**src/rtl/mca_pkg.sv**
```systemverilog
// Shared types and constants for the slice-serial adder controller.
// The optional subtract mode is enabled by defining MCA_SUB_EN.
package mca_pkg;

    typedef enum logic [1:0] {
        IDLE = 2'd0,
        RUN  = 2'd1,
        DONE = 2'd2
    } mca_state_e;

    localparam int unsigned MCA_WIDTH = 64;
    localparam int unsigned MCA_SLICE = 16;

    // Width of the slice index counter; never narrower than one bit.
    function automatic int unsigned mca_idx_w(input int unsigned n);
        return (n <= 2) ? 1 : $clog2(n);
    endfunction

endpackage

```
**src/rtl/mca_slice_add.sv**
```systemverilog
// Combinational SLICE-bit adder slice, time-shared by the controller.
// Also reports the carry into its MSB so the caller can form signed overflow.
module mca_slice_add #(
    parameter int unsigned SLICE = 16
) (
    input  logic [SLICE-1:0] a,
    input  logic [SLICE-1:0] b,
    input  logic             ci,
    output logic [SLICE-1:0] s,
    output logic             co,
    output logic             c_msb_in
);

    logic [SLICE:0] sum_w;

    always_comb begin
        sum_w    = {1'b0, a} + {1'b0, b} + {{SLICE{1'b0}}, ci};
        s        = sum_w[SLICE-1:0];
        co       = sum_w[SLICE];
        // Sum bit = a ^ b ^ carry-in, so the carry into the MSB falls out directly.
        c_msb_in = a[SLICE-1] ^ b[SLICE-1] ^ sum_w[SLICE-1];
    end

endmodule

```
**src/rtl/multicycle_add_ctrl.sv**
```systemverilog
// Multi-cycle WIDTH-bit adder: one SLICE-wide slice per clock through a single
// shared slice adder. Define MCA_SUB_EN to add the sub port (s = a - b).
module multicycle_add_ctrl
    import mca_pkg::*;
#(
    parameter int unsigned WIDTH = MCA_WIDTH,
    parameter int unsigned SLICE = MCA_SLICE
) (
    input  logic             clk,
    input  logic             rst,
    input  logic             start,
    input  logic [WIDTH-1:0] a,
    input  logic [WIDTH-1:0] b,
    input  logic             cin,
`ifdef MCA_SUB_EN
    input  logic             sub,
`endif
    output logic             busy,
    output logic             done,
    output logic [WIDTH-1:0] s,
    output logic             cout,
    output logic             ovf
);

    localparam int unsigned N  = WIDTH / SLICE;
    localparam int unsigned KW = mca_idx_w(N);
    localparam logic [KW-1:0] K_LAST = KW'(N - 1);

    mca_state_e       state_q, state_d;
    logic [WIDTH-1:0] opa_q, opa_d;
    logic [WIDTH-1:0] opb_q, opb_d;
    logic             cin_q, cin_d;
    logic             carry_q, carry_d;
    logic [KW-1:0]    k_q, k_d;
    logic [WIDTH-1:0] s_q, s_d;
    logic             cout_q, cout_d;
    logic             ovf_q, ovf_d;
    logic             busy_q, busy_d;
    logic             done_q, done_d;

    logic [SLICE-1:0] sl_s;
    logic             sl_ci;
    logic             sl_co;
    logic             sl_c_msb;
    logic [WIDTH-1:0] b_eff;
    logic             cin_eff;

    // Operands shift right each step, so the active slice is always the low SLICE bits.
    mca_slice_add #(.SLICE(SLICE)) u_slice (
        .a        (opa_q[SLICE-1:0]),
        .b        (opb_q[SLICE-1:0]),
        .ci       (sl_ci),
        .s        (sl_s),
        .co       (sl_co),
        .c_msb_in (sl_c_msb)
    );

    always_comb begin
`ifdef MCA_SUB_EN
        b_eff   = sub ? ~b : b;
        cin_eff = sub ? 1'b1 : cin;
`else
        b_eff   = b;
        cin_eff = cin;
`endif
    end

    always_comb begin
        state_d = state_q;
        opa_d   = opa_q;
        opb_d   = opb_q;
        cin_d   = cin_q;
        carry_d = carry_q;
        k_d     = k_q;
        s_d     = s_q;
        cout_d  = cout_q;
        ovf_d   = ovf_q;
        busy_d  = busy_q;
        done_d  = 1'b0;
        sl_ci   = (k_q == '0) ? cin_q : carry_q;

        case (state_q)
            IDLE: begin
                if (start) begin
                    state_d = RUN;
                    opa_d   = a;
                    opb_d   = b_eff;
                    cin_d   = cin_eff;
                    k_d     = '0;
                    busy_d  = 1'b1;
                end
            end
            RUN: begin
                // Results enter at the top and land in their slice after N shifts.
                s_d     = {sl_s, s_q[WIDTH-1:SLICE]};
                opa_d   = opa_q >> SLICE;
                opb_d   = opb_q >> SLICE;
                carry_d = sl_co;
                k_d     = k_q + KW'(1);
                if (k_q == K_LAST) begin
                    state_d = DONE;
                    busy_d  = 1'b0;
                    done_d  = 1'b1;
                    cout_d  = sl_co;
                    ovf_d   = sl_c_msb ^ sl_co;
                end
            end
            DONE: begin
                state_d = IDLE;
            end
            default: begin
                state_d = IDLE;
                busy_d  = 1'b0;
            end
        endcase
    end

    always_ff @(posedge clk) begin
        if (rst) begin
            state_q <= IDLE;
            opa_q   <= '0;
            opb_q   <= '0;
            cin_q   <= 1'b0;
            carry_q <= 1'b0;
            k_q     <= '0;
            s_q     <= '0;
            cout_q  <= 1'b0;
            ovf_q   <= 1'b0;
            busy_q  <= 1'b0;
            done_q  <= 1'b0;
        end else begin
            state_q <= state_d;
            opa_q   <= opa_d;
            opb_q   <= opb_d;
            cin_q   <= cin_d;
            carry_q <= carry_d;
            k_q     <= k_d;
            s_q     <= s_d;
            cout_q  <= cout_d;
            ovf_q   <= ovf_d;
            busy_q  <= busy_d;
            done_q  <= done_d;
        end
    end

    assign busy = busy_q;
    assign done = done_q;
    assign s    = s_q;
    assign cout = cout_q;
    assign ovf  = ovf_q;

endmodule

```
**config.mk**
```make
export PLATFORM = asap7
export DESIGN_NAME = multicycle_add_ctrl
export DESIGN_NICKNAME = d
export VERILOG_FILES = /design/src/rtl/mca_pkg.sv /design/src/rtl/mca_slice_add.sv /design/src/rtl/multicycle_add_ctrl.sv
export SDC_FILE = /design/constraint.sdc
export NUM_CORES = 1
export LEC_CHECK = 0
export ABC_AREA = 1
export BUFFER_PORTS_ARGS = -buffer_cell BUFx3_ASAP7_75t_R
export CAP_MARGIN = 20
export CORE_MARGIN = 1
export CORE_UTILIZATION = 60
export CORNER = BC
export CTS_BUF_LIST = BUFx8_ASAP7_75t_R
export DETAILED_ROUTE_END_ITERATION = 10
export GPL_TIMING_DRIVEN = 0
export PLACE_DENSITY = 0.84
export SLEW_MARGIN = 10
export SYNTH_ARGS = -nofsm -noshare
export SYNTH_HDL_FRONTEND = slang
export SYNTH_HIERARCHICAL = 1
export SYNTH_MINIMUM_KEEP_SIZE = 0
export SYNTH_SLANG_ARGS = --single-unit
```
**constraint.sdc**
```tcl
# times in ps, capacitances in fF
create_clock -name clk -period 300 [get_ports clk]
set_clock_uncertainty 5 [all_clocks]
set_input_delay 45 -clock clk [delete_from_list [all_inputs] [get_ports clk]]
set_output_delay 45 -clock clk [all_outputs]
set_load 2 [all_outputs]
```
Word level (Yosys, flattened, before mapping)
Cells that the tools add are included.

Register bits after elaboration: 202. Bits in latches: 0. Memory bits (writable): 0. Memory bits (read-only): 0. Input port bits: 132. Output and inout port bits: 68. Logic and storage cells: 47. Memories: 0.

Add/sub/neg operators: 3. Multipliers: 0. Div/mod/pow operators: 0. $lt $le $gt $ge: 0. Eq/ne operators: 5. Shifts and indexed selects: 0. Mux-type cells: 14. Bitwise logic cells: 5. Reduce and logical (&&, ||, !) cells: 9.

Operators by type and width (count): one-hot mux 64 bit (2 select lines) (2); two-way mux 64 bit (2); adder 16 x 16 -> 17 bit (1); adder 17 x 1 -> 17 bit (1); one-hot mux 2 bit (2 select lines) (2); AND reduction 2 bit (4); two-way mux 2 bit (3); == test 2 bit (second input constant) (2); zero test 2 bit (2); two-way mux 1 bit (4); inequality test 2 bit (second input constant) (2); one-hot mux 1 bit (3 select lines) (1); AND reduction 3 bit (1); bitwise XOR 1 bit (3); adder 2 x 1 -> 2 bit (second input constant) (1); == test 2 x 1 -> 1 bit (second input constant) (1); NOT 1 bit (2); nonzero test 2 bit (1); OR reduction 2 bit (1).

Longest topological paths before layout
Gate-level depths: netlist (run 1).

Depth after elaboration: 5. Gate-level depth with buffers: 16. Depth with buffers taken out: 16.

Modules after synthesis
Netlist (run 1), hierarchy kept.

Modules (own cells, without submodules): multicycle_add_ctrl (times used 1, cells an instance 1362, area an instance 168.180 um2, sequential area each 58.903 um2); mca_slice_add (times used 1, cells an instance 150, area an instance 16.198 um2, sequential area each 0.000 um2).

Least setup slack after synthesis (run 1)
No wires, ideal clock.

Kind: reg-to-reg. Start: register k_q[0]. End: register ovf_q (netlist: ovf). Library setup time: 13.9 ps. Data arrival time: 257.5 ps. Data required time: 281.1 ps. Setup slack: 23.6 ps. Stages on the path, launching flop included: 15. Path buffers: 0. Period minus slack after synthesis: 276.4 ps. Cells stage by stage: DFFHQNx1 > NAND2x1 > NAND2x1 > OA21x2 > FAx1 > INVx3 > FAx1 > INVx1 > AND2x2 > AOI21x1 > OAI21x1 > AO21x1 > XOR2x2 > NAND2x1 > AOI21x1.

Elaborated cells on any way between the ends: 7. Those cells by class: add/sub (1); eq/ne (1); mux (1); bitwise (2); reduce/logical (2).

RTL lines: start: declaration (RTL line multicycle_add_ctrl.sv:34) `logic [KW-1:0] k_q, k_d;`; start signal: assignment (RTL line multicycle_add_ctrl.sv:137) `k_q <= k_d;`; zero test 2 bit (RTL line multicycle_add_ctrl.sv:80) `sl_ci = (k_q == '0) ? cin_q : carry_q;`; two-way mux 1 bit (RTL line multicycle_add_ctrl.sv:80); net sl_ci (RTL line multicycle_add_ctrl.sv:42) `logic sl_ci;`; adder 17 x 1 -> 17 bit (RTL line mca_slice_add.sv:17) `sum_w = {1'b0, a} + {1'b0, b} + {{SLICE{1'b0}}, ci};`; net sl_co (RTL line multicycle_add_ctrl.sv:43) `logic sl_co;`; bitwise XOR 1 bit (RTL line multicycle_add_ctrl.sv:105) `ovf_d = sl_c_msb ^ sl_co;`; end signal: assignment (RTL line multicycle_add_ctrl.sv:140) `ovf_q <= ovf_d;`; end: declaration (RTL line multicycle_add_ctrl.sv:37) `logic ovf_q, ovf_d;`.

The timed path passes the listed nets, and every way through them passes these cells. A chain may end at the register's enable or synchronous reset.

Final worst setup path (run 1)
Start: register k_q[1]. End: register ovf_q (netlist: ovf).

Cells in the longest elaborated chain, start to end: 5. Elaborated cells on any way between the ends: 7. Those cells by class: add/sub (1); eq/ne (1); mux (1); bitwise (2); reduce/logical (2).

Ends and longest elaborated chain: zero test 2 bit (RTL line multicycle_add_ctrl.sv:80); two-way mux 1 bit (RTL line multicycle_add_ctrl.sv:80); net sl_ci (RTL line multicycle_add_ctrl.sv:42); adder 17 x 1 -> 17 bit (RTL line mca_slice_add.sv:17); bitwise XOR 1 bit (RTL line mca_slice_add.sv:21) `c_msb_in = a[SLICE-1] ^ b[SLICE-1] ^ sum_w[SLICE-1];`; net sl_c_msb (RTL line multicycle_add_ctrl.sv:44) `logic sl_c_msb;`; bitwise XOR 1 bit (RTL line multicycle_add_ctrl.sv:105).

The timed path passes the listed nets, and every way through them passes these cells.

==> out/qor.yml, run 1 <==
finish:
  layout_common_cells: "INVx1 (339), BUFx3 (220), AOI21x1 (211)"
  instances_no_fill: 1920
  finalNetCount: 1910
  layout-drive-gt1-share: 0.241
  multiInputGateArea_um2: 103
  syn2layout_area_growth_pct: 16.4
  diodes: 0
  register_area_um2: 58.9
  final_common_cell: "INVx1"
  nFillCells: 1572
floorplan:
  pin_count: 200
  fp.dieW_um: 19.5
  fp.coreArea_um2: 302
  die_height_um: 19.5
  dieArea_um2: 381
  rows: 64
  start_util: 0.610
critical_path:
  endpoint_kind: "flop"
  arrival_ps: 337
  path_cells: "NAND2x1 > NAND2x1 > OA21x2 > FAx1 > BUFx3 > BUFx3 > AOI21x1 > OAI21x1 > OAI21x1 > AOI21x1 > OAI21x1 > XOR2x2 > NAND2x1 > AOI21x1"
  crit_type: "flop to flop"
  path_max_fanout: 3
  slowest_stage: "DFFHQNx1"
  critical_path_required_ps: 346
  start_kind: "flop"
  cpPeakStageDelay_ps: 45
yosys:
  seq_area_frac_synth: 0.319
  yosysWarnings: 33
  syn_nets: 1646
  netlist_area_um2: 184
  synth_area_per_cell_um2: 0.122
  syn_inst: 1512
  async_reset_ff_frac: 0
  synth.distinct_cells: 28
  synth_ff_type: "DFFHQNx1"
  ys_ff_latch: 202
clocking:
  cts_tree: "done"
  clock-sinks: 202
  cts-root-buf: "BUFx8"
  max-clock-path-buffers: 3
  clkLatencyLatePin_ps: 63
  cts_buffers: 25
  htree_levels: 1
  cts.clk_slew.worst_paths_ps: 12
placed_design:
  dp_hpwl_um: 2980
  port_buffers: 198
  gp_congestion: 0.569
  dp.cells: 1838
sta:
  fin_crit_sh: 0.967
  drv_slew: 0
  tightest_slew_ps: 59.3
  hold_ws_ps: 3.21
  layout_min_cycle_time_ps: 290
  hold_viol: 0
  slew_headroom: 0.815
  max_clock_freq_mhz: 3450
  setup_viol: 0
detailed_routing:
  viasPerCell: 6.53
  wl_per_cell_um: 1.90
  drc: 0
  wl_m4_um: 332
  wl_um: 3650
  route.m3.wl_um: 1840
  ant_nets: 0
  drt-m2-wl_um: 1340
  drt_pass1_iterations: 4
  drtIter0Drc: 176
  vias: 12500
global_route:
  grt_use_total: 0.117
  grt.overflow.total: 0
  first_global_vias: 12400
  grt_first_pass_wirelength_um: 5890
  grt_max_degree: 13
pwr:
  vdd_drop_max_mv: 4.60
  power_frac_seq: 0.419
  p_comb_frac: 0.283
  powerDensity_mw_per_mm2: 13400
  p_sw_mw: 0.907
  pwr-share-clk: 0.298
  p_leak_nw: 116
  finalPower_mw: 2.87
  power.share.switching: 0.316
  cellInternalPower_mw: 1.97
job:
  cap_violations: 0
run_status:
  status: "completed"
min_path:
  hold_path_class: "input pin to flop"
==> critical path, delay by kind of cell, from the launching register on <==
kind            cells  cell delay [ps]
compound gates      7              106
flops               1               45
simple gates        3               33
buf+inv             2               33
xor+xnor            1               31
fa+ha+maj           1               22
==> state kept, by name, summed over array words and instances (netlist names) <==
name / count
opa_q: 64
cout: 1
k_q: 2
state_q: 2
carry_q: 1
done: 1
s: 64
cin_q: 1
ovf: 1
busy: 1
opb_q: 64
==> metal layers <==
layer	share of wire	track usage
M5	0.036	0.0242
M3	0.51	0.250
M4	0.091	0.0267
M2	0.37	0.265
M7	0	0
M6	0	0
==> cell type report <==
type / instances / share of cell area
clock buffers: 32 / 0.0261
clock inverters: 11 / 0.00258
repair buffers: 237 / 0.0944
inverters: 337 / 0.0693
flip-flops and latches: 202 / 0.275
well taps: 128 / 0.0174
plain buffers: 105 / 0.0368
multi-input cells: 868 / 0.479
==> power by group through the flow <==
stage,registers [mW],clock network [mW],logic (mW)
6_report,1.20,0.857,0.813
5_1_grt,1.21,0.892,0.850
4_1_cts,1.20,0.861,0.812
3_5_place_dp,1.23,0,0.798
3_3_place_gp,1.23,0,0.790
2_1_floorplan,1.22,0,0.638
==> metrics by stage <==
step / area (µm²) / utilization / TNS (ps) / setup WS [ps]
finish: 215 / 0.710 / 0 / 9.77
global route: 215 / 0.710 / -0.610 / -0.610
CTS: 214 / 0.708 / 0 / 0.310
detailed placement: 205 / 0.679 / -0.670 / -0.670
global placement: 205 / 0.679 / 0 / 2.97
floorplan: 184 / - / 0 / 23.6
==> cell families after synthesis <==
| group | count (synthesis) | share of synthesized area |
|---|---|---|
| compound gates | 403 | 0.243 |
| xor+xnor | 29 | 0.0257 |
| fa+ha+maj | 4 | 0.00364 |
| buf+inv | 442 | 0.123 |
| flops | 202 | 0.319 |
| simple gates | 432 | 0.284 |
==> worst paths after layout <==
kind,depth (start not counted),end,startpoint,slack [ps]
setup / recovery,14,ovf$_SDFFE_PP0P_,k_q[1]$_SDFFE_PP0P_,10
hold / removal,4,opb_q[48]$_SDFFE_PP0P_,b[48],3
setup reg to reg,14,ovf$_SDFFE_PP0P_,k_q[1]$_SDFFE_PP0P_,10
hold reg to reg,1,s[31]$_SDFFE_PP0P_,s[47]$_SDFFE_PP0P_,32
==> cells in the mapped netlist, types with 4 or more instances <==
| cell | instances | area share |
|---|---|---|
| AND2x2 | 12 | 0.0057 |
| AO21x1 | 73 | 0.035 |
| AOI21x1 | 211 | 0.13 |
| BUFx2 | 89 | 0.035 |
| BUFx3 | 16 | 0.0076 |
| DFFHQNx1 | 202 | 0.32 |
| INVx1 | 332 | 0.079 |
| NAND2x1 | 99 | 0.047 |
| NAND3x1 | 4 | 0.0035 |
| NOR2x1 | 119 | 0.056 |
| NOR3x1 | 192 | 0.17 |
| OA21x2 | 4 | 0.0022 |
| OAI21x1 | 114 | 0.072 |
| XNOR2x2 | 12 | 0.010 |
| XOR2x1 | 5 | 0.0047 |
| XOR2x2 | 11 | 0.0096 |
==> timing repair <==
item / 4_1_cts / 5_1_grt
hold endpoints to repair: 33 / 0
pin swaps: 1 / 3
endpoints found under the setup margin: 1 / 3
setup buffers: 1 / 5
hold buffers: 33 / 0
gates resized for setup: 0 / 1
Power figures use the tool's default switching activity.
==> run 2: changes to the inputs <==
CORE_UTILIZATION = 43   (was 60)
GPL_TIMING_DRIVEN = default   (was 0)
PLACE_DENSITY = default   (was 0.84)
==> run 2 against run 1 <==
Net effect: worst setup slack got worse by 0.65 ps; critical path depth unchanged; non-clock buffer count down 57; sequential power barely moved; worst hold slack improved by 0.098 ps; first-iteration DRC count up 41%; fmax decreased by 0.22%; core utilization decreased by 21 points; power is 0.70% higher; sequential share of layout area increased by 0.24 points; register-to-register slack is essentially flat; largest power group unchanged.
==> out/qor.yml, run 2 (synthesized netlist as in run 1, its figures left out) <==
clocking:
  cts-resized-gates: 0  # unchanged
  max-clock-path-buffers: 3  # unchanged
  cts.clk_slew.worst_paths_ps: 12  # about the same
  htree_levels: 1  # unchanged
  cts_buffers: 25  # unchanged
  clkLatencyLatePin_ps: 63  # about the same
  cts_tree: "done"
  clock-sinks: 202  # unchanged
  cts-root-buf: "BUFx8"
critical_path:
  endpoint_kind: "flop"
  crit_type: "flop to flop"
  slowest_stage: "DFFHQNx1"
  crit_path_frequent_cell: "NAND2x1"
  critical_path_required_ps: 344  # -3 ps
  path_cells: "NAND2x1 > NAND2x1 > OA21x2 > FAx1 > INVx3 > FAx1 > INVx1 > AND2x2 > AOI21x1 > OAI21x1 > AO21x1 > XOR2x2 > NAND2x1 > AOI21x1"
  cpPeakStageDelay_ps: 44  # about the same
  crit_family: "compound AO/OA/AOI/OAI gates"
  path_buf_inv: 2  # unchanged
  start_kind: "flop"
  path_max_fanout: 4  # +1
  arrival_ps: 335  # -2 ps
detailed_routing:
  drt-m2-wl_um: 1600  # +19%
  wl_per_cell_um: 2.02  # +6.4%
  wl_m4_um: 233  # -30%
  wl_um: 3820  # +4.7%
  route.m3.wl_um: 1870  # +1.4%
  drt_pass1_iterations: 4  # unchanged
  drtIter0Drc: 249  # +41%
  vias: 12100  # -3.5%
  drc: 0  # unchanged
  viasPerCell: 6.40  # -2.0%
  ant_nets: 0  # unchanged
sta:
  setup_viol: 0  # unchanged
  setup_slack_ps: 9.12  # -0.649 ps
  hold_viol: 0  # unchanged
  slew_headroom: 0.275  # -0.540
  tightest_slew_ps: 232  # +173 ps
  drv_slew: 0  # unchanged
  max_clock_freq_mhz: 3440  # -0.22%
  rsz0062_at_grt: "no"
  fin_setup_tns_ps: 0  # unchanged
  fin_crit_sh: 0.970  # +0.00216
  layout_min_cycle_time_ps: 291  # +0.649 ps
global_route:
  grt_use_m4: 0.0221  # -0.00457
  use_m3: 0.185  # -0.0653
  grt.overflow.total: 0  # unchanged
  grt.m2_usage: 0.215  # -0.0500
  grt_first_pass_wirelength_um: 6110  # +3.6%
  busiest_layer: "M2"
  first_global_vias: 11800  # -4.8%
  grt_max_degree: 130  # +117
  grt_use_total: 0.0909  # -0.0263
floorplan:
  rows: 76  # +19%
  start_util: 0.436  # -0.174
  pin_count: 200  # unchanged
  dieArea_um2: 516  # +35%
  fp.coreArea_um2: 423  # +40%
  fp.dieW_um: 22.7  # +16%
  die_height_um: 22.7  # +16%
finish:
  final_common_cell: "INVx1"
  finalNetCount: 1853  # -3.0%
  nFillCells: 2271  # +44%
  instances_no_fill: 1890  # -1.6%
  layout-drive-gt1-share: 0.219  # -0.0213
  layout_common_cells: "INVx1 (338), BUFx3 (217), AOI21x1 (211)"
  syn2layout_area_growth_pct: 15.5
  diodes: 0  # unchanged
pwr:
  finalPower_mw: 2.89  # +0.70%
  p_leak_nw: 115  # -1.0%
  vdd_drop_max_mv: 5.00  # +8.7%
  powerDensity_mw_per_mm2: 13600  # +1.5%
placed_design:
  gp_congestion: 0.555  # -2.4%
  port_buffers: 199  # +0.51%
  dp_slack_ps: 9.37  # +10.0 ps
  dp.cells: 1787  # -2.8%
  dp_hpwl_um: 2780  # -6.8%
min_path:
  hold_path_class: "input pin to flop"
job:
  cap_violations: 0  # unchanged
run_status:
  status: "completed"
run 2: cell types whose count changed in the layout (fill, tap and decap cells not counted), sizes merged:
cell and change:
INV +3, BUF -57
run 2: tightest hold or removal path, stage by stage:
cell,delay (ps)
BUFx3,10
INVx1,5
AOI21x1,6
NOR3x1,9
NOR2x1,7
run 2: area by class of cell:
type                       instances  area [µm²]  area share
multi-input combinational        868         103       0.483
sequential                       202        59.0       0.277
timing repair buffer             285        25.4       0.119
inverter                         337        14.9      0.0701
clock buffer                      32        5.60      0.0263
tap                              152        4.43      0.0208
clock inverter                    14       0.744     0.00349
run 2: timing repair:
item | in CTS | in global routing
endpoints found under the setup margin | 0 | 1
setup buffers | 0 | 2
hold buffers | 54 | 0
hold endpoints to repair | 48 | 0
run 2: per-layer routing:
metal / vias up / share of wire
M7: - / 0
M6: 0 / 0
M5: 0 / 0.032
M4: 130 / 0.061
M3: 418 / 0.49
M2: 6439 / 0.42
M1: 5116 / -
run 2: path summary, 6_finish.rpt:
check	slack (ps)	end	depth (start not counted)	start
worst max-delay path	9	ovf$_SDFFE_PP0P_	14	k_q[1]$_SDFFE_PP0P_
worst min-delay path	3	opb_q[7]$_SDFFE_PP0P_	5	b[7]
worst max register to register	9	ovf$_SDFFE_PP0P_	14	k_q[1]$_SDFFE_PP0P_
worst min register to register	31	s[31]$_SDFFE_PP0P_	1	s[47]$_SDFFE_PP0P_
run 2: through the flow:
step                hold WS [ps]  area, µm²   util
floorplan                   32.0        184      -
global placement            33.1        202  0.478
detailed placement          33.4        202  0.478
CTS                       0.0238        212  0.502
global route              0.0731        213  0.503
finish                      3.31        213  0.503
run 2: power breakdown:
group	switching (mW)	internal, mW
combinational	0.464	0.349
sequential	0.0674	1.13
clock	0.387	0.492
total	0.918	1.97
==> run 3: changes to the inputs <==
CORE_MARGIN = default   (was 1)
MAX_ROUTING_LAYER = M5   (was default)
==> run 3 against run 2 <==
Net effect: critical path depth decreased by 8; count of clock-buffer cells in the layout rose by 2; sequential share of layout area is 0.54 points lower; fmax down 1.4%; global-route usage increased by 2.8 points; die area stayed put; core utilization up 0.99 points; register-to-register slack worse by 4 ps; combinational power up 3.0%; first-iteration DRC count decreased by 21%.
==> out/qor.yml, run 3 (synthesized netlist as in run 1, its figures left out) <==
sta:
  layout_min_cycle_time_ps: 295  # +4.03 ps
  max_clock_freq_mhz: 3390  # -1.4%
  slew_headroom: 0.351  # +0.0763
  tightest_slew_ps: 208  # -24.4 ps
  fin_crit_sh: 0.983  # +0.0134
  hold_viol: 0  # unchanged
  rsz0062_at_grt: "no"
  fin_setup_tns_ps: 0  # unchanged
  setup_viol: 0  # unchanged
  drv_slew: 0  # unchanged
critical_path:
  crit_path_frequent_cell: "BUFx24"
  crit_type: "flop to flop"
  path_cells: "INVx4 > OAI21x1 > BUFx24 > BUFx24 > NOR3x2 > NOR2x1"
  r2r_cells: 6  # -8
  path_max_fanout: 51  # +47
  endpoint_kind: "flop"
  cpPeakStageDelay_ps: 52  # +8 ps
  rr_endpoint: "opb_q[7]$_SDFFE_PP0P_"
  arrival_ps: 341  # +7 ps
  slowest_stage: "DFFHQNx3"
  r2r-start: "state_q[0]$_SDFFE_PP0P_"
  r2r_slack_ps: 5  # -4 ps
  start_kind: "flop"
  critical_path_required_ps: 347  # +3 ps
global_route:
  grt_max_degree: 130  # unchanged
  grt_use_total: 0.119  # +0.0279
  grt_first_pass_wirelength_um: 6110  # +0.11%
  first_global_vias: 11800  # +0.051%
  grt.overflow.total: 0  # unchanged
floorplan:
  fp.coreArea_um2: 423  # unchanged
  rows: 76  # unchanged
  die_height_um: 22.7  # unchanged
  fp.dieW_um: 22.7  # unchanged
  start_util: 0.436  # unchanged
  dieArea_um2: 516  # unchanged
  pin_count: 200  # unchanged
detailed_routing:
  drc: 0  # unchanged
  wl_um: 3870  # +1.3%
  viasPerCell: 6.42  # +0.29%
  wl_per_cell_um: 2.05  # +1.5%
  drt_pass1_iterations: 4  # unchanged
  vias: 12100  # +0.083%
  drtIter0Drc: 196  # -21%
  ant_nets: 0  # unchanged
clocking:
  cts.clk_slew.worst_paths_ps: 11  # about the same
  max-clock-path-buffers: 3  # unchanged
  cts-root-buf: "BUFx8"
  htree_levels: 1  # unchanged
  cts_buffers: 26  # +4.0%
  clock-sinks: 202  # unchanged
  clkLatencyLatePin_ps: 63  # about the same
  cts_tree: "done"
min_path:
  hold_path_class: "input pin to flop"
  hold_end: "opa_q[47]$_SDFFE_PP0P_"
  hold_start: "a[47]"
  hold_depth: 5  # unchanged
finish:
  layout_common_cells: "INVx1 (339), BUFx3 (217), AOI21x1 (211)"
  nFillCells: 2213  # -2.6%
  layout-drive-gt1-share: 0.232  # +0.0132
  finalNetCount: 1849  # -0.22%
  final_common_cell: "INVx1"
  multiInputGateArea_um2: 106  # +3.3%
  final_core_util: 0.513  # +0.00992
  diodes: 0  # unchanged
  syn2layout_area_growth_pct: 17.8
  register_area_um2: 59.0  # unchanged
pwr:
  powerDensity_mw_per_mm2: 13600  # about the same
  vdd_drop_max_mv: 4.09  # -18%
  p_leak_nw: 118  # +2.9%
placed_design:
  dp_hpwl_um: 2820  # +1.4%
  gp_congestion: 0.607  # +9.2%
  port_buffers: 199  # unchanged
job:
  cap_violations: 0  # unchanged
run_status:
  status: "completed"
-- run 3: changes by cell type in the layout (fill, tap and decap cells not counted), sizes merged --
cell,previous run,this run
INV,351,350
BUF,317,314
-- run 3: metrics by stage --
stage | instance area (µm²) | power, mW | hold slack (ps) | setup slack, ps | instances
4_1_cts | 212 | 2.94 | 0.0456 | 5.17 | 1880
3_5_place_dp | 202 | 2.03 | 33.5 | 8.70 | 1789
3_3_place_gp | 202 | 2.02 | 32.9 | 14.5 | 1789
5_1_grt | 217 | 3.05 | 0.129 | 0.794 | 1886
2_1_floorplan | 184 | 1.86 | 32.0 | 23.6 | 1512
6_report | 217 | 2.95 | 3.06 | 5.09 | 1886
-- run 3: how the worst max path moves through the flow --
stage	start	end	slack, ps	depth (start not counted)
after global placement	k_q[1]$_SDFFE_PP0P_	ovf$_SDFFE_PP0P_	14	14
after floorplan	k_q[0]$_SDFFE_PP0P_	ovf$_SDFFE_PP0P_	24	14
final	state_q[0]$_SDFFE_PP0P_	opb_q[7]$_SDFFE_PP0P_	5	6
after CTS	k_q[1]$_SDFFE_PP0P_	ovf$_SDFFE_PP0P_	5	14
after global routing	k_q[1]$_SDFFE_PP0P_	ovf$_SDFFE_PP0P_	0.8	14
after detailed placement	k_q[1]$_SDFFE_PP0P_	ovf$_SDFFE_PP0P_	9	14
-- run 3: timing repair --
action                                  CTS  global route
resized for setup                         0            28
hold endpoints to repair                 43             0
hold buffers                             44             0
setup buffers                             0             3
endpoints found under the setup margin    0            33
-- run 3: where the power goes --
part	internal [mW]	switching [mW]	total (mW)
combinational	0.357	0.480	0.837
clock	0.520	0.389	0.909
sequential	1.13	0.0677	1.20
total	2.01	0.936	2.95
-- run 3: critical path: cells and delay by family (launching register included) --
kind | cells | cell delay [ps]
buffers and inverters | 3 | 86
AOI/OAI and AO/OA | 1 | 24
DFF | 1 | 52
and+or+nand+nor | 2 | 30
-- run 3: layout make-up --
| cell class | instances | area share |
|---|---|---|
| multi-input combinational | 868 | 0.489 |
| sequential | 202 | 0.272 |
| timing repair buffer | 280 | 0.119 |
| inverter | 337 | 0.0688 |
| clock buffer | 34 | 0.0274 |
| tap | 152 | 0.0204 |
| clock inverter | 13 | 0.00316 |
-- run 3: layer usage --
layer | GRT usage | part of all wire | routed length [µm]
M2 | 0.218 | 0.41 | 1600
M3 | 0.185 | 0.49 | 1910
M4 | 0.0220 | 0.060 | 232
M5 | 0.0184 | 0.035 | 134
M6 | - | 0 | 0
M7 | - | 0 | 0
